<file path="config.mk">
export PLATFORM = asap7
export DESIGN_NAME = mips_cpu_mult
export DESIGN_NICKNAME = d
export VERILOG_FILES = /design/src/rtl/mips_cpu_mult.sv
export SDC_FILE = /design/constraint.sdc
export NUM_CORES = 1
export LEC_CHECK = 0
export BUFFER_PORTS_ARGS = -buffer_cell BUFx2_ASAP7_75t_R
export CORE_AREA = 1 1 19.3 19.5
export CORNER = WC
export CTS_BUF_LIST = BUFx8_ASAP7_75t_R
export DETAILED_ROUTE_END_ITERATION = 16
export DIE_AREA = 0 0 20.3 20.5
export GPL_ROUTABILITY_DRIVEN = 0
export HOLD_SLACK_MARGIN = 5.0
export PLACE_DENSITY = 0.94
export SYNTH_ARGS = -nofsm -noshare
export SYNTH_HDL_FRONTEND = slang
export SYNTH_SLANG_ARGS = --single-unit
export TNS_END_PERCENT = 20
</file>
<file path="constraint.sdc">
# times in ps, capacitances in fF
create_clock -name clk -period 1170 [get_ports clk]
set_clock_uncertainty 15 [all_clocks]
set_input_delay 0 -clock clk [delete_from_list [all_inputs] [get_ports clk]]
set_output_delay 0 -clock clk [all_outputs]
set_load 2 [all_outputs]
</file>
<file path="src/rtl/mips_cpu_mult.sv">
// Multicycle shift-add multiplier for MULT/MULTU in the execute stage.
// Shares the divider's start/done handshake; hi/lo change only on completion or reset.
module mips_cpu_mult #(
    parameter int WIDTH = 32
) (
    input  logic             clk,
    input  logic             reset,
    input  logic             start,
    input  logic             is_signed,
    input  logic [WIDTH-1:0] multiplicand,
    input  logic [WIDTH-1:0] multiplier,
    output logic             busy,
    output logic             done,
    output logic [WIDTH-1:0] hi,
    output logic [WIDTH-1:0] lo
);

    localparam int CW = (WIDTH > 1) ? $clog2(WIDTH) : 1;
    localparam logic [CW-1:0] LAST = CW'(WIDTH - 1);

    // ZERO is a one-cycle hold for the zero shortcut so done still lands after edge N+1.
    typedef enum logic [1:0] {IDLE, RUN, ZERO, DONE} state_t;

    state_t             state, state_nxt;
    logic [WIDTH-1:0]   mcand;
    logic [2*WIDTH-1:0] prod;
    logic               neg;
    logic [CW-1:0]      counter;

    logic               accept;
    logic               zero_op;
    logic               last;
    logic [WIDTH-1:0]   mag_a;
    logic [WIDTH-1:0]   mag_b;
    logic [WIDTH:0]     sum;
    logic [2*WIDTH-1:0] prod_nxt;

    function automatic logic [WIDTH-1:0] magnitude(input logic [WIDTH-1:0] v, input logic sgn);
        return (sgn && v[WIDTH-1]) ? (~v + 1'b1) : v;
    endfunction

    function automatic logic [2*WIDTH-1:0] apply_sign(input logic [2*WIDTH-1:0] p, input logic n);
        return n ? (~p + 1'b1) : p;
    endfunction

    always_comb begin
        accept   = start && (state == IDLE || state == DONE);
        zero_op  = (multiplicand == '0) || (multiplier == '0);
        last     = (counter == LAST);
        mag_a    = magnitude(multiplicand, is_signed);
        mag_b    = magnitude(multiplier, is_signed);
        // The extra sum bit keeps the carry out of upper + |A| for exact unsigned products.
        sum      = prod[0] ? ({1'b0, prod[2*WIDTH-1:WIDTH]} + {1'b0, mcand})
                           : {1'b0, prod[2*WIDTH-1:WIDTH]};
        prod_nxt = {sum, prod[WIDTH-1:1]};
    end

    always_comb begin
        state_nxt = state;
        case (state)
            IDLE, DONE: begin
                if (accept) state_nxt = zero_op ? ZERO : RUN;
                else        state_nxt = IDLE;
            end
            RUN:     if (last) state_nxt = DONE;
            ZERO:    state_nxt = DONE;
            default: state_nxt = IDLE;
        endcase
    end

    always_ff @(posedge clk) begin
        if (reset) state <= IDLE;
        else       state <= state_nxt;
    end

    always_ff @(posedge clk) begin
        if (reset)              counter <= '0;
        else if (accept)        counter <= '0;
        else if (state == RUN)  counter <= counter + 1'b1;
    end

    always_ff @(posedge clk) begin
        if (accept) begin
            mcand <= mag_a;
            prod  <= {{WIDTH{1'b0}}, mag_b};
            neg   <= is_signed & (multiplicand[WIDTH-1] ^ multiplier[WIDTH-1]);
        end else if (state == RUN) begin
            prod  <= prod_nxt;
        end
    end

    always_ff @(posedge clk) begin
        if (reset)                      {hi, lo} <= '0;
        else if (state == RUN && last)  {hi, lo} <= apply_sign(prod_nxt, neg);
        else if (state == ZERO)         {hi, lo} <= '0;
    end

    assign busy = (state == RUN);
    assign done = (state == DONE);

endmodule

</file>
## Word level (Yosys, flattened, before mapping)

Cells that the tools add are included.

| word-level totals | value |
|---|---|
| register bits | 168 |
| latch bits | 0 |
| bits in writable memories | 0 |
| ROM bits | 0 |
| output and inout bits | 66 |
| word-level logic and storage cells | 49 |
| memories | 0 |

| operators by class | value |
|---|---|
| add/subtract/negate cells | 5 |
| multiply operators | 0 |
| div/mod/pow operators | 0 |
| order comparisons | 0 |
| equal/unequal tests | 5 |
| shift-type cells | 0 |
| muxes and demuxes | 13 |
| bitwise logic cells | 5 |
| reduce and logical (&&, ||, !) cells | 13 |

Operators by type and width:

| operator | count |
|---|---|
| 32-bit 2-to-1 mux | 7 |
| 32-bit by 1-bit adder with 32-bit output (second input constant) | 2 |
| 64-bit by 1-bit adder with 64-bit output (second input constant) | 1 |
| 32-bit logical NOT | 2 |
| 64-bit 2-to-1 mux | 1 |
| 32-bit inverter | 2 |
| 64-bit inverter | 1 |
| 32-bit by 32-bit adder with 33-bit output | 1 |
| 33-bit 2-to-1 mux | 1 |
| 2-bit 2-to-1 mux | 3 |
| 2-bit one-hot mux with 3 select lines | 1 |
| 5-bit by 1-bit adder with 5-bit output (second input constant) | 1 |
| 5-bit equality test (second input constant) | 1 |
| 2-bit equality test (second input constant) | 2 |
| 1-bit logical AND | 4 |
| 2-bit nonzero test | 2 |
| 2-bit OR reduction | 2 |
| 2-bit by 1-bit equality test with 1-bit output (second input constant) | 1 |
| 2-bit logical NOT | 1 |
| 1-bit logical OR | 2 |
| 2-bit by 1-bit != test with 1-bit output (second input constant) | 1 |
| 1-bit bitwise AND | 1 |
| 1-bit bitwise XOR | 1 |

## Logic depth before layout (Yosys ltp)

Gate-level depths: netlist of the first run.

| depth | value |
|---|---|
| depth after elaboration | 6 |
| depth in mapped cells | 15 |
| gate-level depth less buffers | 14 |

## Worst setup path before layout of the first run

OpenSTA, ideal clock, no wires.

| path | value |
|---|---|
| kind | flip-flop to flip-flop |
| start | register prod[1] |
| end | register hi[29] |
| setup time | 29.8 ps |
| arrival | 787.5 ps |
| setup slack | 337.7 ps |
| cell stages (with the launch flop) | 14 |
| buffers on the path | 1 |
| clock period less this slack | 832.3 ps |
| cell sequence | DFFHQNx1 BUFx2 AND5x1 AND4x1 AND2x2 AND4x1 AND3x1 AND4x1 AND5x1 AND4x1 AND3x1 AO21x1 XNOR2x2 OAI22x1 |

| on the way | value |
|---|---|
| cells in the longest elaborated chain, start to end | 4 |

Ends and longest elaborated chain:

| what | RTL line | source |
|---|---|---|
| start, declared | 26 | `logic [2*WIDTH-1:0] prod;` |
| start signal, assigned | 85 | `prod <= {{WIDTH{1'b0}}, mag_b};` |
| start signal, assigned | 88 | `prod <= prod_nxt;` |
| 64-bit inverter | 43 | `return n ? (~p + 1'b1) : p;` |
| 64-bit by 1-bit adder with 64-bit output | 43 |  |
| 64-bit 2-to-1 mux | 43 |  |
| 32-bit 2-to-1 mux | 94 | `else if (state == RUN && last) {hi, lo} <= apply_sign(prod_nxt, neg);` |
| end signal, assigned | 94 |  |
| end, declared | 14 | `output logic [WIDTH-1:0] hi,` |

No other way between the ends.
A chain may end at the register's enable or synchronous reset.

## Final worst setup path of the first run

Same ends and word-level chain as after synthesis.

==> metrics.cfg, run 1 <==
[drt]
drc = 0
via_count = 17100
antenna_left = 0
wl_per_cell_um = 2.41
vias_per_cell = 8.25
routed_wirelength_um = 4980
drtPass1Iterations = 5
drt-initial-drc-count = 477

[layout]
multi_input_area_um2 = 143
final_layout_size_suffix_gt1_share_pct = 44.5
fin_nets = 1989
n_antenna_cell = 0
area.growth.synth_to_final_pct = 11.9
fillers = 1392
seq_area_um2 = 49.0

[clock_network]
path_clk_slew_ps = 30
cts_max_level = 4
cts_made_buffers = 17
cts_tree = done
cts_resized = 0
clk_path_buf_depth = 2
clock_latency_ps = 96
cts-root-buf = BUFx8
cts.sinks = 168

[pwr]
p_per_area_mw_per_mm2 = 3330
p_leak_nw = 2800
peakVddDrop_mv = 1.34

[floorplanning]
num_rows = 68
die_area_um2 = 416
pin_count = 134
dieWidth_um = 20.3
core-area_um2 = 335
die_y_um = 20.5
start_util_pct = 62.0

[min_path]
whs_endpoint = mcand[16]
hp-class = input pin to flop
hold_depth = 5
hold_path_startpoint = multiplicand[16]

[critical_path]
crit_chain = AND5x1, AND4x1, AND2x2, AND4x1, AND3x1, AND4x1, AND5x1, AND4x1, AND3x1, AO21x1, XNOR2x2, OAI22x1
ff2ff_setup_slack_ps = 251
required_ps = 1223
slowest_delay_ps = 121
arrival_ps = 972
crit_slowest_cell = DFFHQNx1
timing.rr.start = prod[1]
r2r_end = hi[29]
path_class = flop to flop
path_common_cell = AND4x1
rr_worst_depth = 12
cp_max_fo = 7
critPathLaunchType = flop
crit_path_end_kind = flop

[global_route]
overflow = 0
grt_max_degree = 61
grt_usage_pct = 14.3
grt_pass1_vias = 15500
grt_pass1_wl_um = 7750

[sta]
slew-limit-headroom_pct = 5.58
rsz0062_at_grt = false
slew_violations = 0
hold_slack_ps = 7.75
finalHoldViolCount = 0
finalSetupTns_ps = 0
worst_pin_slew_ps = 302
fin_crit_sh_pct = 78.5
max_freq_mhz = 1090
finalSetupViolCount = 0
min_period_ps = 919

[yosys]
synthArstFlopShare_pct = 0
synth-seq-area-share_pct = 23.6
synth_flop_cell = DFFHQNx1
syn_area_um2 = 208
ys_seq_elements = 168
synth_top_area_share_pct = 23.6
synth_fp_nets = 1771
synth_area_leaders = DFFHQNx1, XNOR2x2, OAI22x1, NAND2x1, AO21x1
yosysMostFrequentCell = DFFHQNx1
yosysTopAreaCell = DFFHQNx1
syn_area_per_cell_um2 = 0.122
synth_cell_types = 40
syn-instance-count = 1702
yosys_warnings = 1
yosys-top-cells-count = DFFHQNx1, INVx1, NAND2x1

[outcome]
outcome = finished, final reports clean

[place]
place_hpwl_um = 3500
port_buffers = 133

[job]
cap_violations = 0

==> critical path, delay by kind of cell (launching register included) <==
kind	cells	cell delay (ps)
flops	1	121
compound gates	2	58
xor+xnor	1	56
simple gates	9	638
==> metrics by stage <==
step	std cells	power, mW	worst slack, ps	instance area (um2)	utilization [%]
finish	2069	0.774	251	233	69.4
global route	2069	0.792	230	233	69.4
CTS	2069	0.763	268	233	69.4
detailed placement	1855	0.646	281	213	63.6
global placement	1855	0.638	294	213	63.6
floorplan	1702	0.606	338	208	-
==> power by group <==
part / leakage [nW] / switching, mW / internal [mW]
combinational: 2240 / 0.225 / 0.224
clock: 89.7 / 0.0581 / 0.0497
sequential: 472 / 0.0484 / 0.166
total: 2800 / 0.332 / 0.440
==> layer usage <==
layer  share of wire [%]  up-vias  routed length, um  GRT usage [%]
M5                   3.0        0                150           3.37
M1                     -     6411                  -              -
M2                    33     8991               1640           32.0
M7                     0        -                  0              0
M6                     0        0                  0              0
M4                    14      156                699           3.35
M3                    50     1501               2490           30.5
==> layout by cell type, fill, tap and decap left out, types with 4 or more instances in the layout <==
cell type,Yosys,final
AND2x2,112,112
AND3x1,63,63
AND4x1,43,43
AND5x1,18,18
AO21x1,124,123
AO221x1,11,11
AO31x2,7,7
AO32x1,14,14
AOI211x1,14,14
AOI21x1,23,23
AOI22x1,9,9
BUFx2,128,326
BUFx3,3,4
BUFx8,0,19
CKINVDCx8,0,4
DFFHQNx1,168,166
INVx1,143,141
MAJx2,16,16
NAND2x1,130,130
NAND3x1,11,11
NOR2x1,49,49
NOR3x1,5,5
OA211x2,44,44
OA21x2,83,83
OA31x2,5,5
OAI21x1,40,40
OAI22x1,90,90
OR2x2,35,35
OR3x1,68,68
OR4x1,33,33
OR5x1,14,14
XNOR2x2,115,115
XOR2x2,67,67
==> what timing repair did <==
| item | in CTS | in global routing |
|---|---|---|
| setup buffers | 0 | 0 |
| hold buffers | 182 | 0 |
| setup endpoints to repair | 0 | 0 |
| endpoints found under the hold margin | 96 | 0 |
==> cells by family after synthesis <==
group / synth area share [%]
compound gates: 27.6
simple gates: 26.0
fa+ha+maj: 1.11
xor+xnor: 14.0
buf+inv: 7.67
flops: 23.6
==> area by class of cell <==
cell class,count,area share (%)
repair buffers,331,10.4
flip-flops and latches,168,21.1
inverters,143,2.70
multi-input cells,1259,61.5
clock inverters,13,1.22
clock buffers,19,1.43
well taps,136,1.70
==> worst max-delay path by stage <==
| stage | slack [ps] | depth (start not counted) | endpoint | from |
|---|---|---|---|---|
| 2_1_floorplan | 338 | 13 | hi[29] | prod[1] |
| 3_3_place_gp | 294 | 12 | hi[29] | prod[1] |
| 3_5_place_dp | 281 | 14 | hi[29] | mcand[0] |
| 4_1_cts | 268 | 12 | hi[29] | prod[1] |
| 5_1_grt | 230 | 14 | hi[29] | mcand[0] |
| 6_report | 251 | 12 | hi[29] | prod[1] |
==> state kept, by name (all words and copies together), names as in the netlist <==
name,cells
counter,5
mcand,32
state,2
prod,64
lo,32
neg,1
hi,32
No activity file was read; power rests on OpenSTA's default activity.
==> run 2: changes to the inputs <==
--- a/config.mk
+++ b/config.mk
@@ -6,14 +6,14 @@
 export NUM_CORES = 1
 export LEC_CHECK = 0
 export BUFFER_PORTS_ARGS = -buffer_cell BUFx2_ASAP7_75t_R
-export CORE_AREA = 1 1 19.3 19.5
+export CORE_AREA = 1 1 19.5 19.7
 export CORNER = WC
 export CTS_BUF_LIST = BUFx8_ASAP7_75t_R
 export DETAILED_ROUTE_END_ITERATION = 16
-export DIE_AREA = 0 0 20.3 20.5
+export DIE_AREA = 0 0 20.5 20.7
 export GPL_ROUTABILITY_DRIVEN = 0
 export HOLD_SLACK_MARGIN = 5.0
-export PLACE_DENSITY = 0.94
+export PLACE_DENSITY = 0.93
 export SYNTH_ARGS = -nofsm -noshare
 export SYNTH_HDL_FRONTEND = slang
 export SYNTH_SLANG_ARGS = --single-unit
==> constraint.sdc (replaced) <==
# times in ps, capacitances in fF
create_clock -name clk -period 900 [get_ports clk]
set_clock_uncertainty 15 [all_clocks]
set_input_delay 0 -clock clk [delete_from_list [all_inputs] [get_ports clk]]
set_output_delay 0 -clock clk [all_outputs]
set_load 2 [all_outputs]
==> run 2 against run 1 <==
Compared with the run above: sequential power is 26% higher; global-route usage up 0.37 points; die area rose by 2.0%; combinational power rose by 34%; cell area rose by 0.58%; largest power group unchanged; highest routed layer is now M6.
==> metrics.cfg, run 2 (synthesized netlist as in run 1, its figures left out) <==
[outcome]
outcome = finished, final reports clean

[sta]
finalSetupViolCount = 0
finalSetupTns_ps = 0
min_period_ps = 886
finalHoldViolCount = 0
max_freq_mhz = 1130
worst_pin_slew_ps = 258
slew-limit-headroom_pct = 19.2
fin_crit_sh_pct = 98.5
hold_slack_ps = 6.91
worst_slack_ps = 13.7
slew_violations = 0
rsz0062_at_grt = false

[critical_path]
critPathLaunchType = flop
path_common_cell = AND4x1
critical_path_buf_inv_count = 0
crit_chain = AND5x1, AND4x1, AND2x2, AND4x1, AND3x1, AND4x1, AND5x1, AND4x1, AND3x1, AO21x1, XNOR2x2, OAI22x1
cpLargestDelayFamily = simple AND/OR/NAND/NOR gates
crit_slowest_cell = DFFHQNx1
path_class = flop to flop
crit_path_end_kind = flop
arrival_ps = 943
slowest_delay_ps = 99
required_ps = 956
cp_max_fo = 5

[pwr]
p_per_area_mw_per_mm2 = 4350
finalPower_mw = 1.02
p_leak_nw = 2820
peakVddDrop_mv = 2.21

[floorplanning]
dieWidth_um = 20.5
die_area_um2 = 424
die_y_um = 20.7
num_rows = 68
pin_count = 134
start_util_pct = 61.3
core-area_um2 = 339

[place]
placedCellCount = 1879
place_hpwl_um = 3600
port_buffers = 133
place_ws_ps = 39.6

[drt]
drtPass1Iterations = 4
vias_per_cell = 8.40
antenna_left = 0
m4_length_um = 827
drc = 0
drt-initial-drc-count = 573
wl_per_cell_um = 2.51
wl_m2_um = 1560
via_count = 17500
wl_m3_um = 2590
routed_wirelength_um = 5230

[global_route]
grt_usage_pct = 14.7
grt_pass1_wl_um = 8040
grt_max_degree = 62
overflow = 0
grt_pass1_vias = 15800

[layout]
fin_nets = 2001
final_cell_mix = BUFx2, DFFHQNx1, INVx1
fillers = 1348
largest_reg_flops = 64
area.growth.synth_to_final_pct = 12.5
seq_area_um2 = 49.0
n_antenna_cell = 0
final_common_cell = BUFx2
final_layout_size_suffix_gt1_share_pct = 44.9
regMostFlops = prod
multi_input_area_um2 = 143
fin_cells = 2081

[clock_network]
cts_tree = done
cts.sinks = 168
cts_max_level = 4
clock_latency_ps = 98
cts_made_buffers = 17
path_clk_slew_ps = 30
cts_setup_buffers = 0
cts-root-buf = BUFx8
clk_path_buf_depth = 2

[job]
cap_violations = 0

[min_path]
hp-class = input pin to flop

[run 2: changes by cell type in the layout (fill, tap and decap cells not counted), sizes merged]
cell,before,now
BUF,350,360
CKINVDC,7,9
[run 2: path summary, 6_finish.rpt]
check	to	cells past startpoint	slack [ps]	start
min reg2reg	hi[22]	1	62	hi[22]
max	hi[29]	12	14	prod[3]
max reg2reg	hi[29]	12	14	prod[3]
min	mcand[21]	5	7	multiplicand[21]
[run 2: through the flow]
| stage | cell area [um2] | utilization, % |
|---|---|---|
| 6_report | 234 | 69.0 |
| 5_1_grt | 234 | 69.0 |
| 4_1_cts | 234 | 68.9 |
| 3_5_place_dp | 215 | 63.4 |
| 3_3_place_gp | 215 | 63.4 |
| 2_1_floorplan | 208 | - |
[run 2: cell type report]
| class | count | area share (%) |
|---|---|---|
| clock buffer | 17 | 1.27 |
| tap | 136 | 1.69 |
| inverter | 143 | 2.69 |
| clock inverter | 15 | 1.50 |
| sequential | 168 | 20.9 |
| timing repair buffer | 343 | 10.8 |
| multi-input combinational | 1259 | 61.1 |
[run 2: repair_timing]
action / 4_1_cts / 5_1_grt
gates resized for setup: 0 / 1
hold buffers: 167 / 3
hold endpoints to repair: 93 / 3
endpoints found under the setup margin: 0 / 3
[run 2: where the power goes]
group | total [mW] | leakage (nW) | switching, mW | internal (mW)
Clock | 0.141 | 89.5 | 0.0798 | 0.0610
Sequential | 0.271 | 472 | 0.0551 | 0.215
Combinational | 0.605 | 2260 | 0.307 | 0.296
[run 2: tightest hold or removal path, delay by kind of cell]
kind                   cells  cell delay [ps]
AO/OA/AOI/OAI              1               34
XOR/XNOR                   1               39
buffers and inverters      3               67
[run 2: layer usage]
metal | track usage, % | share of wire [%]
M7 | 0 | 0
M6 | 0 | 0.077
M5 | 4.76 | 4.6
M4 | 4.79 | 16
M3 | 30.3 | 50
M2 | 31.6 | 30
==> run 3: changes to the inputs <==
--- a/config.mk
+++ b/config.mk
@@ -13,7 +13,7 @@
 export DIE_AREA = 0 0 20.5 20.7
 export GPL_ROUTABILITY_DRIVEN = 0
 export HOLD_SLACK_MARGIN = 5.0
-export PLACE_DENSITY = 0.93
+export PLACE_DENSITY = 0.83
 export SYNTH_ARGS = -nofsm -noshare
 export SYNTH_HDL_FRONTEND = slang
 export SYNTH_SLANG_ARGS = --single-unit
==> run 3 against run 2 <==
Compared with the run above: routed wire length is 4.1% lower; combinational power hardly changed; first-iteration DRC count down 21%; clock-buffer cell count stayed put; fmax is 1.7% higher; critical path depth unchanged; cell area shrank 0.12%; sequential share of layout area hardly changed; critical path type unchanged.
==> metrics.cfg, run 3 (synthesized netlist as in run 1, its figures left out) <==
[layout]
largest_reg_flops = 64
fillers = 1674
fin_nets = 2011
final_layout_size_suffix_gt1_share_pct = 45.1
postLayoutCoreUtil_pct = 68.9
final_common_cell = BUFx2
n_antenna_cell = 0
final_cell_mix = BUFx2, DFFHQNx1, INVx1
area.growth.synth_to_final_pct = 12.4
regMostFlops = prod

[critical_path]
arrival_ps = 925
crit_path_end_kind = flop
critPathLaunchType = flop
cp_max_fo = 7
r2r_end = hi[29]
required_ps = 954
timing.rr.start = prod[34]
path_class = flop to flop
ff2ff_setup_slack_ps = 28
rr_worst_depth = 12

[sta]
finalSetupTns_ps = 0
slew_violations = 0
max_freq_mhz = 1150
finalHoldViolCount = 0
rsz0062_at_grt = false
fin_crit_sh_pct = 96.9
worst_pin_slew_ps = 245
finalSetupViolCount = 0
slew-limit-headroom_pct = 23.6
min_period_ps = 872

[place]
place_hpwl_um = 3730
port_buffers = 133

[drt]
drc = 0
drt-initial-drc-count = 453
routed_wirelength_um = 5010
antenna_left = 0
drtPass1Iterations = 6
wl_m2_um = 1810
wl_per_cell_um = 2.40
via_count = 17100
wl_m3_um = 2380
m4_length_um = 670
vias_per_cell = 8.17

[global_route]
grt_pass1_wl_um = 7760
grt_usage_pct = 14.1
grt_max_degree = 50
grt_pass1_vias = 15000
overflow = 0

[clock_network]
cts_max_level = 4
cts-root-buf = BUFx8
clk_path_buf_depth = 2
cts.sinks = 168
cts_tree = done
cts_setup_buffers = 0
cts_made_buffers = 17
clock_latency_ps = 97
path_clk_slew_ps = 30

[outcome]
outcome = finished, final reports clean

[pwr]
p_switching_mw = 0.430
p_leak_nw = 2820
p_clk_share_pct = 13.2
peakVddDrop_mv = 1.89
p_per_area_mw_per_mm2 = 4300
swShare_pct = 42.8
pwr-share-seq_pct = 26.8
comb_power_share_pct = 60.0
intPower_mw = 0.572

[floorplanning]
die_area_um2 = 424
dieWidth_um = 20.5
num_rows = 68
pin_count = 134
die_y_um = 20.7
core-area_um2 = 339
start_util_pct = 61.3

[job]
cap_violations = 0

[min_path]
hp-class = input pin to flop
whs_endpoint = mcand[9]
hold_path_startpoint = multiplicand[9]
hold_depth = 5

[run 3: power by group through the flow]
stage	clock (mW)	sequential, mW	combinational, mW
5_1_grt	0.137	0.272	0.624
4_1_cts	0.131	0.268	0.595
6_report	0.133	0.269	0.603
3_5_place_dp	0	0.274	0.581
2_1_floorplan	0	0.238	0.549
3_3_place_gp	0	0.273	0.574
[run 3: metrics by stage]
step           worst slack [ps]  area, um2  cells  hold WS [ps]  power, mW
2_1_floorplan              67.7        208   1702         -20.0      0.787
4_1_cts                    30.2        234   2091          5.58      0.994
6_report                   28.3        234   2091          10.0       1.01
3_3_place_gp               38.9        216   1888          19.7      0.847
3_5_place_dp               31.7        216   1888          20.5      0.855
5_1_grt                    5.81        234   2091          6.69       1.03
[run 3: cell type report]
class	instances	area [um2]	area share, %
sequential	168	49.0	21.0
multi-input combinational	1259	143	61.2
clock inverter	15	2.51	1.07
timing repair buffer	353	26.0	11.1
clock buffer	17	2.97	1.27
inverter	143	6.28	2.69
tap	136	3.97	1.70
[run 3: per-layer routing]
metal | vias up | global-route usage (%) | part of all wire (%)
M1 | 6455 | - | -
M2 | 9186 | 34.6 | 36
M3 | 1298 | 27.2 | 47
M4 | 138 | 3.77 | 13
M5 | 0 | 3.42 | 3.0
M6 | 0 | 0 | 0
M7 | - | 0 | 0
[run 3: worst max-delay path by stage]
stage / start / end / slack, ps
floorplan: prod[1] / hi[29] / 68
global placement: multiplier[3] / state[1] / 39
detailed placement: multiplier[3] / state[1] / 32
CTS: mcand[0] / hi[29] / 30
global route: mcand[2] / hi[29] / 6
finish: prod[34] / hi[29] / 28
[run 3: critical path: stages (launching register included)]
cell and delay, ps:
DFFHQNx1 122, OA222x2 72, AOI211x1 80, NAND3x1 59
AO21x1 79, OA211x2 81, OR3x1 59, OR3x1 57
NOR2x1 42, AND3x1 60, AO21x1 37, XNOR2x2 54
OAI22x1 20
[run 3: what timing repair did]
item,CTS,global route
setup endpoints to repair,0,1
resized for setup,0,1
hold buffers,171,0
endpoints found under the hold margin,105,0
